This run uses the ASAP7 PDK with modified .lib files. The gates' delay, capacitance and power values were changed, so the results differ from those of the original ASAP7. The other PDK files (.lef, .gds, wire RC) are unchanged.

`src/rtl/spi_slave.sv`:
```
// rtl/spi_slave.sv - SPI peripheral endpoint, all four modes, oversampled in the clk domain
module spi_slave #(
    parameter int DATA_WIDTH  = 8,
    parameter int SYNC_STAGES = 2
) (
    input  logic                  clk,
    input  logic                  reset,
    input  logic                  SCLK,
    input  logic                  MOSI,
    input  logic                  SS,
    output logic                  MISO,
    input  logic                  cpol,
    input  logic                  cpha,
    input  logic [DATA_WIDTH-1:0] data_in,
    output logic [DATA_WIDTH-1:0] data_out,
    output logic                  rx_valid,
    output logic                  busy
);

    localparam int CNT_W = $clog2(DATA_WIDTH + 1);

    typedef enum logic {
        IDLE   = 1'b0,
        ACTIVE = 1'b1
    } state_t;

    logic [SYNC_STAGES-1:0] sclk_sync_q;
    logic [SYNC_STAGES-1:0] mosi_sync_q;
    logic [SYNC_STAGES-1:0] ss_sync_q;
    logic                   sclk_prev_q;
    logic                   ss_prev_q;
    logic                   lead_q;
    logic                   trail_q;
    logic                   ss_fall_q;

    logic sclk_s;
    logic mosi_s;
    logic ss_s;

    state_t                state_q,    state_d;
    logic                  cpol_q,     cpol_d;
    logic                  cpha_q,     cpha_d;
    logic [CNT_W-1:0]      bit_cnt_q,  bit_cnt_d;
    logic [DATA_WIDTH-1:0] rx_shift_q, rx_shift_d;
    logic [DATA_WIDTH-1:0] tx_shift_q, tx_shift_d;
    logic [DATA_WIDTH-1:0] data_out_q, data_out_d;
    logic                  miso_q,     miso_d;
    logic                  rx_valid_q, rx_valid_d;
    logic                  reload_q,   reload_d;

    logic                  sample_edge;
    logic                  shift_edge;
    logic [DATA_WIDTH-1:0] rx_next;

    assign sclk_s = sclk_sync_q[SYNC_STAGES-1];
    assign mosi_s = mosi_sync_q[SYNC_STAGES-1];
    assign ss_s   = ss_sync_q[SYNC_STAGES-1];

    // SS syncs reset low so a select already held low across reset never looks like a fresh fall.
    always_ff @(posedge clk or posedge reset) begin
        if (reset) begin
            sclk_sync_q <= '0;
            mosi_sync_q <= '0;
            ss_sync_q   <= '0;
            sclk_prev_q <= 1'b0;
            ss_prev_q   <= 1'b0;
            lead_q      <= 1'b0;
            trail_q     <= 1'b0;
            ss_fall_q   <= 1'b0;
        end else begin
            sclk_sync_q <= {sclk_sync_q[SYNC_STAGES-2:0], SCLK};
            mosi_sync_q <= {mosi_sync_q[SYNC_STAGES-2:0], MOSI};
            ss_sync_q   <= {ss_sync_q[SYNC_STAGES-2:0], SS};
            sclk_prev_q <= sclk_s;
            ss_prev_q   <= ss_s;
            lead_q      <= (sclk_prev_q == cpol_q) && (sclk_s != cpol_q);
            trail_q     <= (sclk_prev_q != cpol_q) && (sclk_s == cpol_q);
            ss_fall_q   <= ss_prev_q && !ss_s;
        end
    end

    assign sample_edge = cpha_q ? trail_q : lead_q;
    assign shift_edge  = cpha_q ? lead_q  : trail_q;
    assign rx_next     = {rx_shift_q[DATA_WIDTH-2:0], mosi_s};

    always_ff @(posedge clk or posedge reset) begin
        if (reset) begin
            state_q    <= IDLE;
            cpol_q     <= 1'b0;
            cpha_q     <= 1'b0;
            bit_cnt_q  <= '0;
            rx_shift_q <= '0;
            tx_shift_q <= '0;
            data_out_q <= '0;
            miso_q     <= 1'b0;
            rx_valid_q <= 1'b0;
            reload_q   <= 1'b0;
        end else begin
            state_q    <= state_d;
            cpol_q     <= cpol_d;
            cpha_q     <= cpha_d;
            bit_cnt_q  <= bit_cnt_d;
            rx_shift_q <= rx_shift_d;
            tx_shift_q <= tx_shift_d;
            data_out_q <= data_out_d;
            miso_q     <= miso_d;
            rx_valid_q <= rx_valid_d;
            reload_q   <= reload_d;
        end
    end

    always_comb begin
        state_d    = state_q;
        cpol_d     = cpol_q;
        cpha_d     = cpha_q;
        bit_cnt_d  = bit_cnt_q;
        rx_shift_d = rx_shift_q;
        tx_shift_d = tx_shift_q;
        data_out_d = data_out_q;
        miso_d     = miso_q;
        rx_valid_d = 1'b0;
        reload_d   = reload_q;

        case (state_q)
            IDLE: begin
                // A frame load wins over any SCLK edge seen in the same cycle.
                if (ss_fall_q) begin
                    state_d   = ACTIVE;
                    cpol_d    = cpol;
                    cpha_d    = cpha;
                    bit_cnt_d = '0;
                    reload_d  = 1'b0;
                    if (cpha) begin
                        tx_shift_d = data_in;
                        miso_d     = 1'b0;
                    end else begin
                        tx_shift_d = data_in << 1;
                        miso_d     = data_in[DATA_WIDTH-1];
                    end
                end
            end
            ACTIVE: begin
                if (ss_s) begin
                    state_d   = IDLE;
                    bit_cnt_d = '0;
                    miso_d    = 1'b0;
                    reload_d  = 1'b0;
                end else begin
                    if (sample_edge) begin
                        rx_shift_d = rx_next;
                        if (bit_cnt_q == CNT_W'(DATA_WIDTH - 1)) begin
                            data_out_d = rx_next;
                            rx_valid_d = 1'b1;
                            bit_cnt_d  = '0;
                            reload_d   = 1'b1;
                        end else begin
                            bit_cnt_d = bit_cnt_q + CNT_W'(1);
                        end
                    end
                    // The shift edge after a completion fetches the next transmit word.
                    if (shift_edge) begin
                        if (reload_q) begin
                            miso_d     = data_in[DATA_WIDTH-1];
                            tx_shift_d = data_in << 1;
                            reload_d   = 1'b0;
                        end else begin
                            miso_d     = tx_shift_q[DATA_WIDTH-1];
                            tx_shift_d = tx_shift_q << 1;
                        end
                    end
                end
            end
            default: state_d = IDLE;
        endcase
    end

    assign MISO     = miso_q;
    assign data_out = data_out_q;
    assign rx_valid = rx_valid_q;
    assign busy     = (state_q == ACTIVE);

endmodule

```
`config.mk`:
```
export PLATFORM = asap7
export DESIGN_NAME = spi_slave
export DESIGN_NICKNAME = d
export VERILOG_FILES = /design/src/rtl/spi_slave.sv
export SDC_FILE = /design/constraint.sdc
export NUM_CORES = 1
export LEC_CHECK = 0
export BC_NLDM_LIB_FILES = /design/modified/asap7sc7p5t_AO_RVT_FF_nldm_211120.lib /design/modified/asap7sc7p5t_INVBUF_RVT_FF_nldm_220122.lib /design/modified/asap7sc7p5t_OA_RVT_FF_nldm_211120.lib /design/modified/asap7sc7p5t_SIMPLE_RVT_FF_nldm_211120.lib /design/modified/asap7sc7p5t_SEQ_RVT_FF_nldm_220123.lib
export BUFFER_PORTS_ARGS = -buffer_cell BUFx2_ASAP7_75t_R
export CELL_PAD_IN_SITES_DETAIL_PLACEMENT = 0
export CELL_PAD_IN_SITES_GLOBAL_PLACEMENT = 1
export CORE_MARGIN = 3
export CORE_UTILIZATION = 48
export CORNER = BC
export CTS_BUF_LIST = BUFx16f_ASAP7_75t_R
export CTS_CLUSTER_DIAMETER = 5
export DETAILED_ROUTE_END_ITERATION = 8
export PLACE_DENSITY_LB_ADDON = 0.2
export SYNTH_ARGS = -nofsm -noshare
export SYNTH_HDL_FRONTEND = slang
export SYNTH_SLANG_ARGS = --single-unit
```
`constraint.sdc`:
```
# times in ps, capacitances in fF
create_clock -name clk -period 260 [get_ports clk]
set_input_delay 26 -clock clk [delete_from_list [all_inputs] [get_ports clk]]
set_output_delay 26 -clock clk [all_outputs]
set_load 2 [all_outputs]
```
`asap7_excerpts/config.mk`:
```
# Excerpt of asap7/config.mk
# The design's config.mk overrides what is set with ?=.
export DONT_USE_CELLS          = *x1p*_ASAP7* *xp*_ASAP7*
export DONT_USE_CELLS          += SDF* ICG*
export IO_PLACER_H             ?= M4
export IO_PLACER_V             ?= M5
export MIN_ROUTING_LAYER       ?= M2
export MIN_CLK_ROUTING_LAYER   ?= M4
export MAX_ROUTING_LAYER       ?= M7
```
`asap7_excerpts/tech.lef`:
```
# Excerpt of asap7/lef/asap7_tech_1x_201209.lef
LAYER M1
  TYPE ROUTING ;
  DIRECTION VERTICAL ;
  PITCH 0.036 ;
  WIDTH 0.018 ;
END M1
LAYER M2
  TYPE ROUTING ;
  DIRECTION HORIZONTAL ;
  WIDTH 0.018 ;
  PITCH 0.045 0.036 ;
END M2
LAYER M3
  TYPE ROUTING ;
  DIRECTION VERTICAL ;
  PITCH 0.036 ;
  WIDTH 0.018 ;
END M3
LAYER M4
  TYPE ROUTING ;
  DIRECTION HORIZONTAL ;
  PITCH 0.048 ;
  WIDTH 0.024 ;
END M4
LAYER M5
  TYPE ROUTING ;
  DIRECTION VERTICAL ;
  PITCH 0.048 ;
  WIDTH 0.024 ;
END M5
LAYER M6
  TYPE ROUTING ;
  DIRECTION HORIZONTAL ;
  PITCH 0.064 ;
  WIDTH 0.032 ;
END M6
LAYER M7
  TYPE ROUTING ;
  DIRECTION VERTICAL ;
  PITCH 0.064 ;
  WIDTH 0.032 ;
  TYPE ROUTING ;
  DIRECTION VERTICAL ;
END M7
# Excerpt of asap7/lef/asap7sc7p5t_28_R_1x_220121a.lef
SITE asap7sc7p5t
  CLASS CORE ;
  SIZE 0.054 BY 0.270 ;
END asap7sc7p5t
```
`asap7_excerpts/setRC.tcl`:
```
# Excerpt of asap7/setRC.tcl
# Resistance in kohm and capacitance in fF, per um of wire. Final timing uses extracted values instead.
set_layer_rc -layer M2 -resistance 4.62311E-02 -capacitance 1.84542E-01
set_layer_rc -layer M3 -resistance 3.63251E-02 -capacitance 1.53955E-01
set_layer_rc -layer M4 -resistance 2.03083E-02 -capacitance 1.89434E-01
set_layer_rc -layer M5 -resistance 1.93005E-02 -capacitance 1.71593E-01
set_layer_rc -layer M6 -resistance 1.18619E-02 -capacitance 1.76146E-01
set_layer_rc -layer M7 -resistance 1.25311E-02 -capacitance 1.47030E-01
set_wire_rc -signal -resistance 3.23151E-02 -capacitance 1.73323E-01
set_wire_rc -clock -resistance 5.13971E-02 -capacitance 1.44549E-01
```
`asap7_excerpts/modified/cells.lib`:
```
/* modified .lib: these are not the original PDK's values */
/* An excerpt, not the whole library; the values are the modified ones that the flow read. Cells:
   for some kinds of gate, the type with the most instances after synthesis of the first run. Some
   cells of the worst setup path after synthesis of the first run are included. Some of that path's
   arcs have their delay table, with only the index points near the path's slews and loads. Of an
   arc's conditions, only those that set its delay on the path are kept. The other tables are
   samples, cut to their first index points. All files have the units and conditions of the first.
   Other cells, attributes and tables are omitted. */
/* /design/modified/asap7sc7p5t_AO_RVT_FF_nldm_211120.lib (modified) */
library (asap7sc7p5t_AO_RVT_FF_nldm_211120) {
  delay_model : table_lookup;
  capacitive_load_unit (1,ff);
  leakage_power_unit : "1pW";
  time_unit : "1ps";
  voltage_unit : "1V";
  nom_voltage : 0.77;
  lu_table_template (delay_template_7x7_x1) {
    variable_1 : input_net_transition;
    variable_2 : total_output_net_capacitance;
  }
  power_lut_template (power_template_7x7_x1) {
    variable_1 : input_transition_time;
    variable_2 : total_output_net_capacitance;
  }
  cell (AOI21x1_ASAP7_75t_R) {
    area : 0.11664;
    leakage_power () {
      value : 105.03;
    }
    pin (Y) {
      direction : output;
      function : "(!A1 * !B) + (!A2 * !B)";
      max_capacitance : 23.04;
      timing () {
        related_pin : "A1";
        timing_sense : negative_unate;
        timing_type : combinational;
        cell_rise (delay_template_7x7_x1) {
          index_1 ("5, 10, 20");
          index_2 ("0.36, 0.72");
          values ( \
            "4.95356, 5.81363", \
            "5.73393, 6.69007", \
            "6.80161, 7.90255" \
          );
        }
      }
      internal_power () {
        related_pin : "B";
        when : "(!A1 * !A2)";
        rise_power (power_template_7x7_x1) {
          index_1 ("5, 10");
          index_2 ("0.36, 0.72");
          values ( \
            "0.613872, 0.62291", \
            "0.603541, 0.608555" \
          );
        }
      }
    }
    pin (A1) {
      direction : input;
      capacitance : 1.54974;
      rise_capacitance : 1.5291;
      fall_capacitance : 1.54974;
    }
    pin (A2) {
      direction : input;
      capacitance : 1.36221;
      rise_capacitance : 1.36105;
      fall_capacitance : 1.36221;
    }
    pin (B) {
      direction : input;
      capacitance : 1.55202;
      rise_capacitance : 1.55202;
      fall_capacitance : 1.54891;
    }
  }
}
/* /design/modified/asap7sc7p5t_INVBUF_RVT_FF_nldm_220122.lib (modified) */
library (asap7sc7p5t_INVBUF_RVT_FF_nldm_211120) {
  lu_table_template (delay_template_7x7_x1) {
    variable_1 : input_net_transition;
    variable_2 : total_output_net_capacitance;
  }
  cell (BUFx2_ASAP7_75t_R) {
    area : 0.0729;
    pin (Y) {
      direction : output;
      function : "A";
      max_capacitance : 92.16;
      timing () {
        related_pin : "A";
        timing_sense : positive_unate;
        timing_type : combinational;
        cell_rise (delay_template_7x7_x1) {
          index_1 ("10, 20, 40");
          index_2 ("2.88, 5.76, 11.52");
          values ( \
            "17.516, 21.8248, 29.9713", \
            "20.3702, 24.6681, 32.8134", \
            "24.3432, 28.6552, 36.8783" \
          );
        }
      }
    }
    pin (A) {
      direction : input;
      capacitance : 0.54819;
      rise_capacitance : 0.54819;
      fall_capacitance : 0.547871;
    }
  }
  cell (BUFx3_ASAP7_75t_R) {
    area : 0.08748;
    leakage_power () {
      value : 160.472;
    }
    pin (Y) {
      direction : output;
      function : "A";
      max_capacitance : 92.16;
    }
    pin (A) {
      direction : input;
      capacitance : 0.658837;
      rise_capacitance : 0.658698;
      fall_capacitance : 0.658837;
    }
  }
  cell (INVx1_ASAP7_75t_R) {
    area : 0.04374;
    leakage_power () {
      value : 65.8847;
    }
    pin (Y) {
      direction : output;
      function : "!A";
      max_capacitance : 46.08;
    }
    pin (A) {
      direction : input;
      capacitance : 0.854645;
      rise_capacitance : 0.854598;
      fall_capacitance : 0.854645;
    }
  }
  cell (INVx2_ASAP7_75t_R) {
    area : 0.05832;
    pin (Y) {
      direction : output;
      function : "!A";
      max_capacitance : 92.16;
      timing () {
        related_pin : "A";
        timing_sense : negative_unate;
        timing_type : combinational;
        cell_rise (delay_template_7x7_x1) {
          index_1 ("40, 80, 160");
          index_2 ("2.88, 5.76, 11.52, 23.04");
          values ( \
            "14.5026, 20.5253, 29.4331, 44.3336", \
            "19.5593, 27.5801, 39.6318, 57.6606", \
            "26.5775, 37.4287, 53.7228, 77.9123" \
          );
        }
      }
    }
    pin (A) {
      direction : input;
      capacitance : 1.65056;
      rise_capacitance : 1.64936;
      fall_capacitance : 1.65056;
    }
  }
}
/* /design/modified/asap7sc7p5t_OA_RVT_FF_nldm_211120.lib (modified) */
library (asap7sc7p5t_OA_RVT_FF_nldm_211120) {
  lu_table_template (delay_template_7x7_x1) {
    variable_1 : input_net_transition;
    variable_2 : total_output_net_capacitance;
  }
  cell (OA211x2_ASAP7_75t_R) {
    area : 0.11664;
    leakage_power () {
      value : 160.41;
    }
    pin (Y) {
      direction : output;
      function : "(A1 * B * C) + (A2 * B * C)";
      max_capacitance : 92.16;
      timing () {
        related_pin : "C";
        timing_sense : positive_unate;
        timing_type : combinational;
        when : "(A1 * A2 * B)";
        cell_fall (delay_template_7x7_x1) {
          index_1 ("5, 10");
          index_2 ("1.44, 2.88");
          values ( \
            "23.0721, 25.5409", \
            "24.37, 26.8501" \
          );
        }
      }
    }
    pin (A1) {
      direction : input;
      capacitance : 0.551989;
      rise_capacitance : 0.547372;
      fall_capacitance : 0.551989;
    }
    pin (A2) {
      direction : input;
      capacitance : 0.581827;
      rise_capacitance : 0.581468;
      fall_capacitance : 0.581827;
    }
    pin (B) {
      direction : input;
      capacitance : 0.445757;
      rise_capacitance : 0.445757;
      fall_capacitance : 0.438897;
    }
    pin (C) {
      direction : input;
      capacitance : 0.456206;
      rise_capacitance : 0.456206;
      fall_capacitance : 0.447925;
    }
  }
}
/* /design/modified/asap7sc7p5t_SIMPLE_RVT_FF_nldm_211120.lib (modified) */
library (asap7sc7p5t_SIMPLE_RVT_FF_nldm_250407) {
  lu_table_template (delay_template_7x7) {
    variable_1 : input_net_transition;
    variable_2 : total_output_net_capacitance;
  }
  power_lut_template (power_template_7x7) {
    variable_1 : input_transition_time;
    variable_2 : total_output_net_capacitance;
  }
  cell (AND2x2_ASAP7_75t_R) {
    area : 0.08748;
    cell_leakage_power : 117.892;
    leakage_power () {
      value : 117.892;
    }
    pin (Y) {
      direction : output;
      function : "(A * B)";
      max_capacitance : 92.16;
      timing () {
        related_pin : "A";
        timing_sense : positive_unate;
        timing_type : combinational;
        cell_rise (delay_template_7x7) {
          index_1 ("5, 10");
          index_2 ("1.44, 2.88");
          values ( \
            "13.0472, 15.2813", \
            "13.9181, 16.15" \
          );
        }
      }
      internal_power () {
        related_pin : "B";
        rise_power (power_template_7x7) {
          index_1 ("5, 10, 20");
          index_2 ("1.44, 2.88, 5.76");
          values ( \
            "0.721843, 0.745947, 0.769149", \
            "0.710927, 0.731997, 0.757546", \
            "0.697191, 0.710224, 0.73759" \
          );
        }
      }
    }
    pin (A) {
      direction : input;
      capacitance : 0.571182;
      rise_capacitance : 0.571182;
      fall_capacitance : 0.559778;
    }
    pin (B) {
      direction : input;
      capacitance : 0.582781;
      rise_capacitance : 0.5819;
      fall_capacitance : 0.582781;
    }
  }
  cell (NAND2x1_ASAP7_75t_R) {
    area : 0.08748;
    cell_leakage_power : 102.232;
    leakage_power () {
      value : 102.232;
    }
    pin (Y) {
      direction : output;
      function : "(!A) + (!B)";
      max_capacitance : 46.08;
      timing () {
        related_pin : "A";
        timing_sense : negative_unate;
        timing_type : combinational;
        cell_fall (delay_template_7x7) {
          index_1 ("20, 40, 80");
          index_2 ("0.72, 1.44");
          values ( \
            "8.01291, 10.0299", \
            "9.39142, 11.9609", \
            "10.4506, 13.9296" \
          );
        }
      }
    }
    pin (A) {
      direction : input;
      capacitance : 1.04661;
      rise_capacitance : 1.04661;
      fall_capacitance : 1.01395;
    }
    pin (B) {
      direction : input;
      capacitance : 1.04813;
      rise_capacitance : 1.04657;
      fall_capacitance : 1.04813;
    }
  }
  cell (NOR2x1_ASAP7_75t_R) {
    area : 0.08748;
    cell_leakage_power : 85.3236;
    leakage_power () {
      value : 85.3236;
    }
    pin (Y) {
      direction : output;
      function : "(!A * !B)";
      max_capacitance : 46.08;
      timing () {
        related_pin : "A";
        timing_sense : negative_unate;
        timing_type : combinational;
        cell_rise (delay_template_7x7) {
          index_1 ("5, 10");
          index_2 ("0.72, 1.44");
          values ( \
            "8.58054, 10.9695", \
            "10.1218, 12.587" \
          );
        }
      }
    }
    pin (A) {
      direction : input;
      capacitance : 1.1657;
      rise_capacitance : 1.12644;
      fall_capacitance : 1.1657;
    }
    pin (B) {
      direction : input;
      capacitance : 1.18148;
      rise_capacitance : 1.18148;
      fall_capacitance : 1.17939;
    }
  }
  cell (OR3x1_ASAP7_75t_R) {
    area : 0.08748;
    cell_leakage_power : 144.885;
    leakage_power () {
      value : 144.885;
    }
    pin (Y) {
      direction : output;
      function : "(A) + (B) + (C)";
      max_capacitance : 46.08;
      timing () {
        related_pin : "B";
        timing_sense : positive_unate;
        timing_type : combinational;
        cell_fall (delay_template_7x7) {
          index_1 ("5, 10");
          index_2 ("0.72, 1.44, 2.88");
          values ( \
            "19.4091, 21.9992, 26.3001", \
            "20.4775, 23.0609, 27.3566" \
          );
        }
      }
    }
    pin (A) {
      direction : input;
      capacitance : 0.555641;
      rise_capacitance : 0.555641;
      fall_capacitance : 0.554597;
    }
    pin (B) {
      direction : input;
      capacitance : 0.521209;
      rise_capacitance : 0.511241;
      fall_capacitance : 0.521209;
    }
    pin (C) {
      direction : input;
      capacitance : 0.549328;
      rise_capacitance : 0.538189;
      fall_capacitance : 0.549328;
    }
  }
  cell (TIEHIx1_ASAP7_75t_R) {
    area : 0.04374;
    cell_leakage_power : 1.15025;
    leakage_power () {
      value : 1.15025;
    }
    pin (H) {
      direction : output;
      function : "1";
    }
  }
}
/* /design/modified/asap7sc7p5t_SEQ_RVT_FF_nldm_220123.lib (modified) */
library (asap7sc7p5t_SEQ_RVT_FF_nldm_220123) {
  lu_table_template (delay_template_7x7) {
    variable_1 : input_net_transition;
    variable_2 : total_output_net_capacitance;
  }
  power_lut_template (passive_power_template_7x1) {
    variable_1 : input_transition_time;
  }
  cell (DFFASRHQNx1_ASAP7_75t_R) {
    area : 0.37908;
    leakage_power () {
      value : 312.7;
    }
    pin (QN) {
      direction : output;
      function : "IQN";
      max_capacitance : 46.08;
      timing () {
        related_pin : "CLK";
        timing_sense : non_unate;
        timing_type : rising_edge;
        cell_fall (delay_template_7x7) {
          index_1 ("5, 10");
          index_2 ("2.88, 5.76, 11.52");
          values ( \
            "70.6025, 85.1487, 108.608", \
            "72.9247, 87.4666, 110.925" \
          );
        }
      }
    }
    pin (CLK) {
      direction : input;
      capacitance : 0.447805;
      rise_capacitance : 0.447805;
      fall_capacitance : 0.447633;
      internal_power () {
        when : "(!D * !RESETN * !SETN * !QN)";
        rise_power (passive_power_template_7x1) {
          index_1 ("5, 10, 20");
          values ( \
            "0.4683, 0.461524, 0.454961" \
          );
        }
      }
    }
    pin (D) {
      direction : input;
      capacitance : 0.554852;
      rise_capacitance : 0.554852;
      fall_capacitance : 0.552255;
    }
    pin (RESETN) {
      direction : input;
      capacitance : 0.714589;
      rise_capacitance : 0.714589;
      fall_capacitance : 0.71227;
    }
    pin (SETN) {
      direction : input;
      capacitance : 1.03637;
      rise_capacitance : 1.03428;
      fall_capacitance : 1.03637;
    }
    ff (IQN,IQNN) {
      clear : "!SETN";
      clocked_on : "CLK";
      next_state : "!D";
      preset : "!RESETN";
    }
  }
}
```
# results with the modified .lib
### The excerpt's cells in the synthesized netlist of the first run

Cells by type:

| cell | count | area (um^2) |
|---|---|---|
| DFFASRHQNx1 | 44 | 16.680 |
| INVx1 | 25 | 1.094 |
| AND2x2 | 19 | 1.662 |
| NAND2x1 | 19 | 1.662 |
| AOI21x1 | 17 | 1.983 |
| OA211x2 | 14 | 1.633 |
| OR3x1 | 12 | 1.050 |
| NOR2x1 | 5 | 0.437 |
| BUFx3 | 3 | 0.262 |
| BUFx2 | 2 | 0.146 |
| INVx2 | 1 | 0.058 |
| TIEHIx1 | 1 | 0.044 |
| types not in the excerpt (14) | 38 | 4.141 |
| total | 200 | 30.851 |

### Worst setup path after synthesis of the first run, arc by arc

No wires, ideal clock.

| start of the path | value |
|---|---|
| path kind | register to register |
| clock arrival at the launching flip-flop | 0.0 ps |

Arc by arc:

| cell | pins | edge in and out | input transition (ps) | fanout | load capacitance (fF) | arc delay (ps) |
|---|---|---|---|---|---|---|
| DFFASRHQNx1 | CLK -> QN | rise -> fall | 0.0 | 3 | 3.30 | 70.4 |
| INVx2 | A -> Y | fall -> rise | 43.5 | 7 | 6.83 | 22.8 |
| BUFx2 | A -> Y | rise -> rise | 28.9 | 10 | 7.22 | 28.5 |
| NAND2x1 | A -> Y | rise -> fall | 25.9 | 1 | 0.45 | 7.6 |
| OA211x2 | C -> Y | fall -> fall | 7.8 | 1 | 0.52 | 22.2 |
| OR3x1 | B -> Y | fall -> fall | 7.6 | 1 | 1.41 | 22.4 |
| OAI21x1 | B -> Y | fall -> rise | 12.1 | 1 | 0.55 | 4.9 |

| at the end point | value |
|---|---|
| data arrival time | 178.9 ps |
| data required time | 237.0 ps |
| setup slack | 58.1 ps |

# results with the modified .lib
==> results.ini, run 1 <==
[run_status]
status = completed

[critical_path]
crit_type = reg -> reg
r2r_slack_ps = 33
worstSetupEndpointType = register
required_ps = 271
arrival_ps = 238
r2r-end = data_out[7]
crit_path_max_fanout = 17
rr_startpoint = busy
critPathLaunchType = register
ff2ff_path_depth = 5

[clocking]
clk_latency_ps = 34
cts_setup_buffers = 0
cts_tree = built
clk_pin_slew_ps = 10
cts.repair.resized = 0
cts_buffers = 5
cts_sinks = 44
cts_root_buf = BUFx16f
cts-htree-levels = 2
clockBufferDepth = 2

[floorplanning]
die_h_um = 14.0
die_x_um = 14.0
io_pins = 26
coreArea_um2 = 60.4
num_rows = 28
initial_core_util = 0.511
die_area_um2 = 196

[hold_path]
min_path_type = in -> async

[synthesis]
ys_seq_elements = 44
avgSynthCellArea_um2 = 0.154
ys_seq_area_frac = 0.541
synth_common_cells = 44 x DFFASRHQNx1, 25 x INVx1, 19 x AND2x2, 19 x NAND2x1, 17 x AOI21x1
netlist.area_leader.share = 0.541
yosys-top-cells-area = DFFASRHQNx1 54%, AOI21x1 6.4%, AND2x2 5.4%
synth_area_leader_cell = DFFASRHQNx1
netlist_area_um2 = 30.9
synthArstFlopShare = 1.00
synthFlopType = DFFASRHQNx1
synth_cells = 200
synth.most_common_cell = DFFASRHQNx1
ys_warn_count = 1
ys_types = 26

[sta]
worst_slew_pin_slew_ps = 92.8
fmax_mhz = 4410
fin_skew_ps = 2.81
setup_viol = 0
relSlewSlack = 0.710
setup-tns-final_ps = 0
hold_violations = 0
layout_setup_ws_ps = 33.2
period_minus_slack_ps = 227
period_share = 0.872
slew_viol_final = 0
grt_setup_unrepaired = false

[routing]
drtPass1Iterations = 2
drc = 0
via_per_inst = 5.91
avgRoutedWirePerCell_um = 1.62
route.vias.total = 1967
drt_wl_total_um = 541
drtIter0Drc = 68
ant_nets = 0

[grt]
gr-total-overflow = 0
grt_pass1_wl_um = 888
first_global_vias = 1851
grt_usage = 0.0348
grt_max_degree = 45

[flow_run]
maxCapViolCount = 0

[cells_and_area]
area_growth_pct = 22.8
fin_util = 0.627
nets = 291
drive_above_1_share = 0.318
final_cells = 333
diodes = 0

[placed_design]
io_buffer_count = 25
place_ws_ps = 35.7
placedCellCount = 319
hpwl_um = 395
gp_congestion = 0.531

[power_and_ir_drop]
vdd_ir_drop_max_mv = 7.30
p_per_area_nw_per_um2 = 28700
p_leak_nw = 26.1

==> cell type report <==
class / count / area [µm²]
Tie cell: 44 / 1.92
Fill cell: 361 / 22.5
Inverter: 28 / 1.31
Clock buffer: 5 / 1.60
Timing Repair Buffer: 33 / 2.43
Sequential cell: 44 / 16.7
Clock inverter: 3 / 0.190
Tap cell: 56 / 1.63
Multi-Input combinational cell: 120 / 12.1
==> cell families after synthesis <==
group,Yosys count,share of synthesized area
compound gates,59,0.217
simple gates,61,0.176
flops,44,0.541
buf+inv,35,0.0652
other cells,1,0.00142
==> cell usage in the layout (no fill, tap or decap), drive strengths merged, types with 5 or more instances in the layout <==
cell	n
DFFASRHQN	44
TIEHI	44
BUF	38
INV	31
NAND2	20
AND2	19
AOI21	17
OA211	14
OR3	12
OAI21	10
OA21	8
AO21	6
NOR2	5
==> metal layers <==
metal	GRT usage	vias up	wire length (µm)
M1	-	767	-
M2	0.0756	1077	202
M3	0.0634	102	253
M4	0.0169	21	55
M5	0.0147	0	29
M6	0	0	0
M7	0	-	0
==> critical path: stages, from the launching register on <==
cell and delay, ps:
DFFASRHQNx1 74, INVx3 27, NAND2x2 14, OR4x1 55, AND2x2 25, AOI21x1 7
==> registers in the layout, summed over array words and instances (netlist names) <==
| register | flops |
|---|---|
| rx_valid | 1 |
| sclk_prev_q | 1 |
| reload_q | 1 |
| tx_shift_q | 8 |
| mosi_sync_q | 2 |
| trail_q | 1 |
| rx_shift_q | 7 |
| ss_fall_q | 1 |
| MISO | 1 |
| ss_sync_q | 2 |
| sclk_sync_q | 2 |
| cpha_q | 1 |
| cpol_q | 1 |
| ss_prev_q | 1 |
| data_out | 8 |
| busy | 1 |
| lead_q | 1 |
| bit_cnt_q | 4 |
==> power by group <==
| part | total, W | internal [W] | leakage (nW) | switching (W) |
|---|---|---|---|---|
| Sequential | 0.000469 | 0.000406 | 8.13 | 0.0000629 |
| Combinational | 0.000274 | 0.000168 | 15.7 | 0.000106 |
| Clock | 0.000345 | 0.000247 | 2.24 | 0.0000983 |
| Total | 0.00109 | 0.000821 | 26.1 | 0.000267 |
==> worst max path at each step <==
stage          startpoint       endpoint  slack, ps
5_1_grt              busy    data_out[5]         27
4_1_cts              busy    data_out[5]         34
3_3_place_gp         busy    data_out[4]         39
6_report             busy    data_out[7]         33
3_5_place_dp         busy    data_out[5]         36
2_1_floorplan    reload_q  tx_shift_q[7]         58
==> metrics by stage <==
stage	hold WS [ps]	area, µm²	total power (W)
after floorplan	10.9	32.7	0.000717
after global placement	22.8	35.7	0.000745
after detailed placement	22.8	35.7	0.000748
after CTS	10.4	37.9	0.00109
after global routing	9.49	37.9	0.00112
final	9.78	37.9	0.00109
==> repair_timing <==
action                                  CTS  global route
endpoints found under the setup margin    0             0
hold buffers                              6             0
hold endpoints to repair                  3             0
No activity file was read; power rests on OpenSTA's default activity.
==> inputs of run 2 (changes only) <==
Settings changed: PLACE_DENSITY_LB_ADDON 0.2 to 0.1.
# results with the modified .lib
==> run 2 against run 1 <==
Via count is 1.5% lower. Register-to-register slack hardly changed. Non-clock buffer count stayed put. Global-route usage hardly changed. Sequential power hardly changed. Clock skew is 0.26 ps higher. Critical path depth stayed put. Sequential cell count stayed put. Highest routed layer unchanged.
==> results.ini, run 2 (synthesized netlist as in run 1, its figures left out) <==
[floorplanning]
die_area_um2 = 196
coreArea_um2 = 60.4
initial_core_util = 0.511
die_h_um = 14.0
io_pins = 26
die_x_um = 14.0
num_rows = 28

[grt]
grt_max_degree = 45
gr-total-overflow = 0
first_global_vias = 1886
grt_usage = 0.0349
grt_pass1_wl_um = 897

[routing]
ant_nets = 0
via_per_inst = 5.82
drc = 0
wl_m3_um = 241
route.vias.total = 1938
drt_wl_total_um = 525
wl_m4_um = 43
drtIter0Drc = 60
top_layer = M5
wl_m2_um = 213
avgRoutedWirePerCell_um = 1.58
drtPass1Iterations = 2

[critical_path]
startpoint = busy
required_ps = 271
crit_path_max_fanout = 17
rr_startpoint = busy
worstSetupEndpointType = register
crit_type = reg -> reg
critPathLaunchType = register
arrival_ps = 239

[sta]
fin_skew_ps = 3.07
slew_viol_final = 0
fmax_mhz = 4380
relSlewSlack = 0.702
setup-tns-final_ps = 0
hold_violations = 0
period_share = 0.878
worst_slew_pin_slew_ps = 95.3
layout_setup_ws_ps = 31.7
period_minus_slack_ps = 228
grt_setup_unrepaired = false
setup_viol = 0

[cells_and_area]
drive_above_1_share = 0.314
fillerInstances = 348
area_growth_pct = 22.7
mostFrequentLayoutCells = 44 x DFFASRHQNx1, 44 x TIEHIx1, 31 x BUFx2, 27 x INVx1
diodes = 0
final_area_um2 = 37.9
nets = 291

[power_and_ir_drop]
switching_share = 0.242
comb_power_share = 0.253
p_per_area_nw_per_um2 = 28600
p_leak_nw = 26.0
p_int_w = 0.000820
clkPwrFrac = 0.313
power_switching_w = 0.000262
seq_power_share = 0.433
vdd_ir_drop_max_mv = 9.26

[clocking]
cts_sinks = 44
clk_latency_ps = 33
cts_tree = built
clk_pin_slew_ps = 9
clockBufferDepth = 2
cts_root_buf = BUFx16f
cts-htree-levels = 2
cts_buffers = 5

[placed_design]
io_buffer_count = 25
gp_congestion = 0.522
place_ws_ps = 35.9
dpl_cell_area_um2 = 35.7
hpwl_um = 393

[hold_path]
min_path_type = in -> async

[run_status]
status = completed

[flow_run]
maxCapViolCount = 0

-- run 2: cell types whose count changed in the layout (fill, tap and decap cells not counted) --
| cell | delta |
|---|---|
| INVx1 | +1 |
| INVx3 | -1 |
-- run 2: layout make-up --
cell class / count / area (µm²) / area share
Clock buffer: 5 / 1.60 / 0.0424
Clock inverter: 3 / 0.160 / 0.00424
Inverter: 28 / 1.31 / 0.0347
Multi-Input combinational cell: 120 / 12.1 / 0.320
Sequential cell: 44 / 16.7 / 0.441
Tap cell: 56 / 1.63 / 0.0431
Tie cell: 44 / 1.92 / 0.0508
Timing Repair Buffer: 33 / 2.43 / 0.0643
-- run 2: metrics by stage --
| step | util | hold WS (ps) | instances | power, W |
|---|---|---|---|---|
| floorplan | - | 10.9 | 243 | 0.000717 |
| finish | 0.627 | 7.30 | 333 | 0.00108 |
| detailed placement | 0.590 | 22.8 | 319 | 0.000748 |
| CTS | 0.627 | 10.3 | 333 | 0.00109 |
| global route | 0.627 | 9.64 | 333 | 0.00111 |
| global placement | 0.590 | 22.7 | 319 | 0.000746 |
-- run 2: power by group through the flow --
stage	logic (W)	registers, W	clock network, W
2_1_floorplan	0.000251	0.000467	0
3_3_place_gp	0.000271	0.000474	0
3_5_place_dp	0.000273	0.000475	0
4_1_cts	0.000276	0.000470	0.000342
5_1_grt	0.000287	0.000474	0.000350
6_report	0.000274	0.000469	0.000339
-- run 2: worst max-delay path, cell delays in order (launching register included) --
cell	delay [ps]
DFFASRHQNx1	74
INVx3	27
NAND2x2	14
OR4x1	55
AND2x2	25
AOI21x1	7
-- run 2: repair_timing --
item	in CTS	in global routing
gates resized for setup	0	0
setup buffers	0	0
endpoints found under the hold margin	3	0
hold buffers	6	0
endpoints found under the setup margin	0	0
-- run 2: routing by layer --
layer	track usage	vias up
M1	-	767
M2	0.0792	1074
M3	0.0620	78
M4	0.0159	19
M5	0.0141	0
M6	0	0
M7	0	-
-- run 2: path summary, 6_finish.rpt --
| kind | end | slack [ps] | depth (start not counted) |
|---|---|---|---|
| max in group asynchronous | rx_shift_q[4] | 223 | 3 |
| min in group clk | ss_sync_q[0] | 11 | 3 |
| hold reg to reg | mosi_sync_q[1] | 46 | 1 |
| setup reg to reg | data_out[3] | 32 | 5 |
| setup / recovery | data_out[3] | 32 | 5 |
| hold / removal | mosi_sync_q[0] | 7 | 3 |
==> inputs of run 3 (changes only) <==
Settings changed: CORE_MARGIN 3 to default, SETUP_SLACK_MARGIN from default to 40.0.
# results with the modified .lib
==> run 3 against run 2 <==
Routed wire length shrank 7.4%. Sequential power is essentially flat. Worst hold slack gained 2.0 ps. Clock-buffer cell count grew 1. Sequential share of layout area shrank 0.68 points. Critical path depth shrank 1. Clock power grew 14%. Core utilization shrank 0.79 points. Clock skew shrank 0.23 ps.
==> results.ini, run 3 (synthesized netlist as in run 1, its figures left out) <==
[grt]
grt_pass1_wl_um = 823
grt_usage = 0.0642
grt_max_degree = 45
first_global_vias = 1887
gr-total-overflow = 0

[critical_path]
crit_chain = OR3x1, OR4x2, AND2x2, AOI21x1
critPathLaunchType = register
crit_type = reg -> reg
slowest_delay_ps = 80
arrival_ps = 224
worstSetupEndpointType = register
crit_path_top_delay_cell = DFFASRHQNx1
required_ps = 271
r2r_slack_ps = 47
crit_path_max_fanout = 10

[clocking]
clk_latency_ps = 34
cts-htree-levels = 2
clockBufferDepth = 2
cts_sinks = 44
cts_root_buf = BUFx16f
cts_tree = built
clk_pin_slew_ps = 9
cts_buffers = 5

[cells_and_area]
area_growth_pct = 24.7
nets = 294
fin_util = 0.619
diodes = 0
mostFrequentLayoutCells = 44 x DFFASRHQNx1, 44 x TIEHIx1, 31 x BUFx2, 26 x INVx1
drive_above_1_share = 0.329

[sta]
slew_viol_final = 0
fin_skew_ps = 2.83
setup-tns-final_ps = 0
setup_viol = 0
worst_slew_pin_slew_ps = 94.1
hold_violations = 0
period_share = 0.818
fmax_mhz = 4700
grt_setup_unrepaired = false
relSlewSlack = 0.706
period_minus_slack_ps = 213

[power_and_ir_drop]
clkPwrFrac = 0.341
p_leak_nw = 26.7
vdd_ir_drop_max_mv = 9.00
comb_power_share = 0.248
p_int_w = 0.000873
switching_share = 0.234
power_switching_w = 0.000267
p_per_area_nw_per_um2 = 29700
seq_power_share = 0.412

[routing]
avgRoutedWirePerCell_um = 1.44
via_per_inst = 5.81
drtPass1Iterations = 3
drt_wl_total_um = 486
ant_nets = 0
drc = 0
drtIter0Drc = 46
route.vias.total = 1963

[placed_design]
gp_congestion = 0.537
hpwl_um = 341
io_buffer_count = 25

[floorplanning]
num_rows = 29
initial_core_util = 0.496
coreArea_um2 = 62.2
io_pins = 26
die_area_um2 = 100
die_h_um = 10.0
die_x_um = 10.0

[flow_run]
maxCapViolCount = 0

[hold_path]
min_path_type = in -> async

[run_status]
status = completed

run 3: cell types whose count changed in the layout (fill, tap and decap cells not counted):
| cell | change |
|---|---|
| OR4x2 | +1 |
| OR4x1 | -1 |
| INVx2 | +1 |
| INVx1 | -1 |
| INVx3 | -1 |
| BUFx16f | +1 |
| BUFx3 | +3 |
run 3: worst paths after layout:
check	from	to	depth (start not counted)
max in group asynchronous	reset	tx_shift_q[4]	3
hold reg to reg	mosi_sync_q[0]	mosi_sync_q[1]	1
hold / removal	reset	bit_cnt_q[0]	3
setup reg to reg	bit_cnt_q[0]	data_out[4]	4
setup / recovery	bit_cnt_q[0]	data_out[4]	4
min in group clk	SS	ss_sync_q[0]	3
run 3: worst max-delay path, delay by kind of cell, from the launching register on:
kind            cells  cell delay, ps
simple gates        3             102
flops               1              80
compound gates      1               7
run 3: final cells by class:
| type | count | area [µm²] |
|---|---|---|
| Tap cell | 58 | 1.69 |
| Fill cell | 352 | 23.7 |
| Clock buffer | 6 | 1.92 |
| Clock inverter | 2 | 0.102 |
| Multi-Input combinational cell | 120 | 12.1 |
| Sequential cell | 44 | 16.7 |
| Inverter | 28 | 1.31 |
| Tie cell | 44 | 1.92 |
| Timing Repair Buffer | 36 | 2.70 |
run 3: power by group through the flow:
stage / Sequential, W / Combinational [W] / Clock, W
after floorplan: 0.000467 / 0.000251 / 0
after global placement: 0.000475 / 0.000270 / 0
after detailed placement: 0.000475 / 0.000272 / 0
after CTS: 0.000470 / 0.000274 / 0.000391
after global routing: 0.000473 / 0.000294 / 0.000399
final: 0.000470 / 0.000283 / 0.000388
run 3: what timing repair did:
action                     CTS  global route
pin swaps                    0             0
resized for setup            1             0
hold endpoints to repair     3             0
setup endpoints to repair   10             6
gates cloned                 0             0
setup buffers                0             3
hold buffers                 6             0
run 3: layer usage:
metal  routed length (µm)  track usage
M2                    191        0.138
M7                      0            0
M6                      0            0
M3                    245        0.129
M4                     32       0.0208
M5                     17       0.0268
run 3: per-stage QoR:
| step | power [W] | hold WS [ps] | std cells | area, µm² | worst slack (ps) |
|---|---|---|---|---|---|
| floorplan | 0.000717 | 10.9 | 243 | 32.7 | 58.1 |
| global placement | 0.000746 | 22.7 | 321 | 35.7 | 38.6 |
| detailed placement | 0.000747 | 22.7 | 321 | 35.7 | 34.5 |
| CTS | 0.00114 | 10.7 | 335 | 38.2 | 43.2 |
| global route | 0.00117 | 10.1 | 338 | 38.5 | 42.7 |
| finish | 0.00114 | 9.26 | 338 | 38.5 | 47.2 |
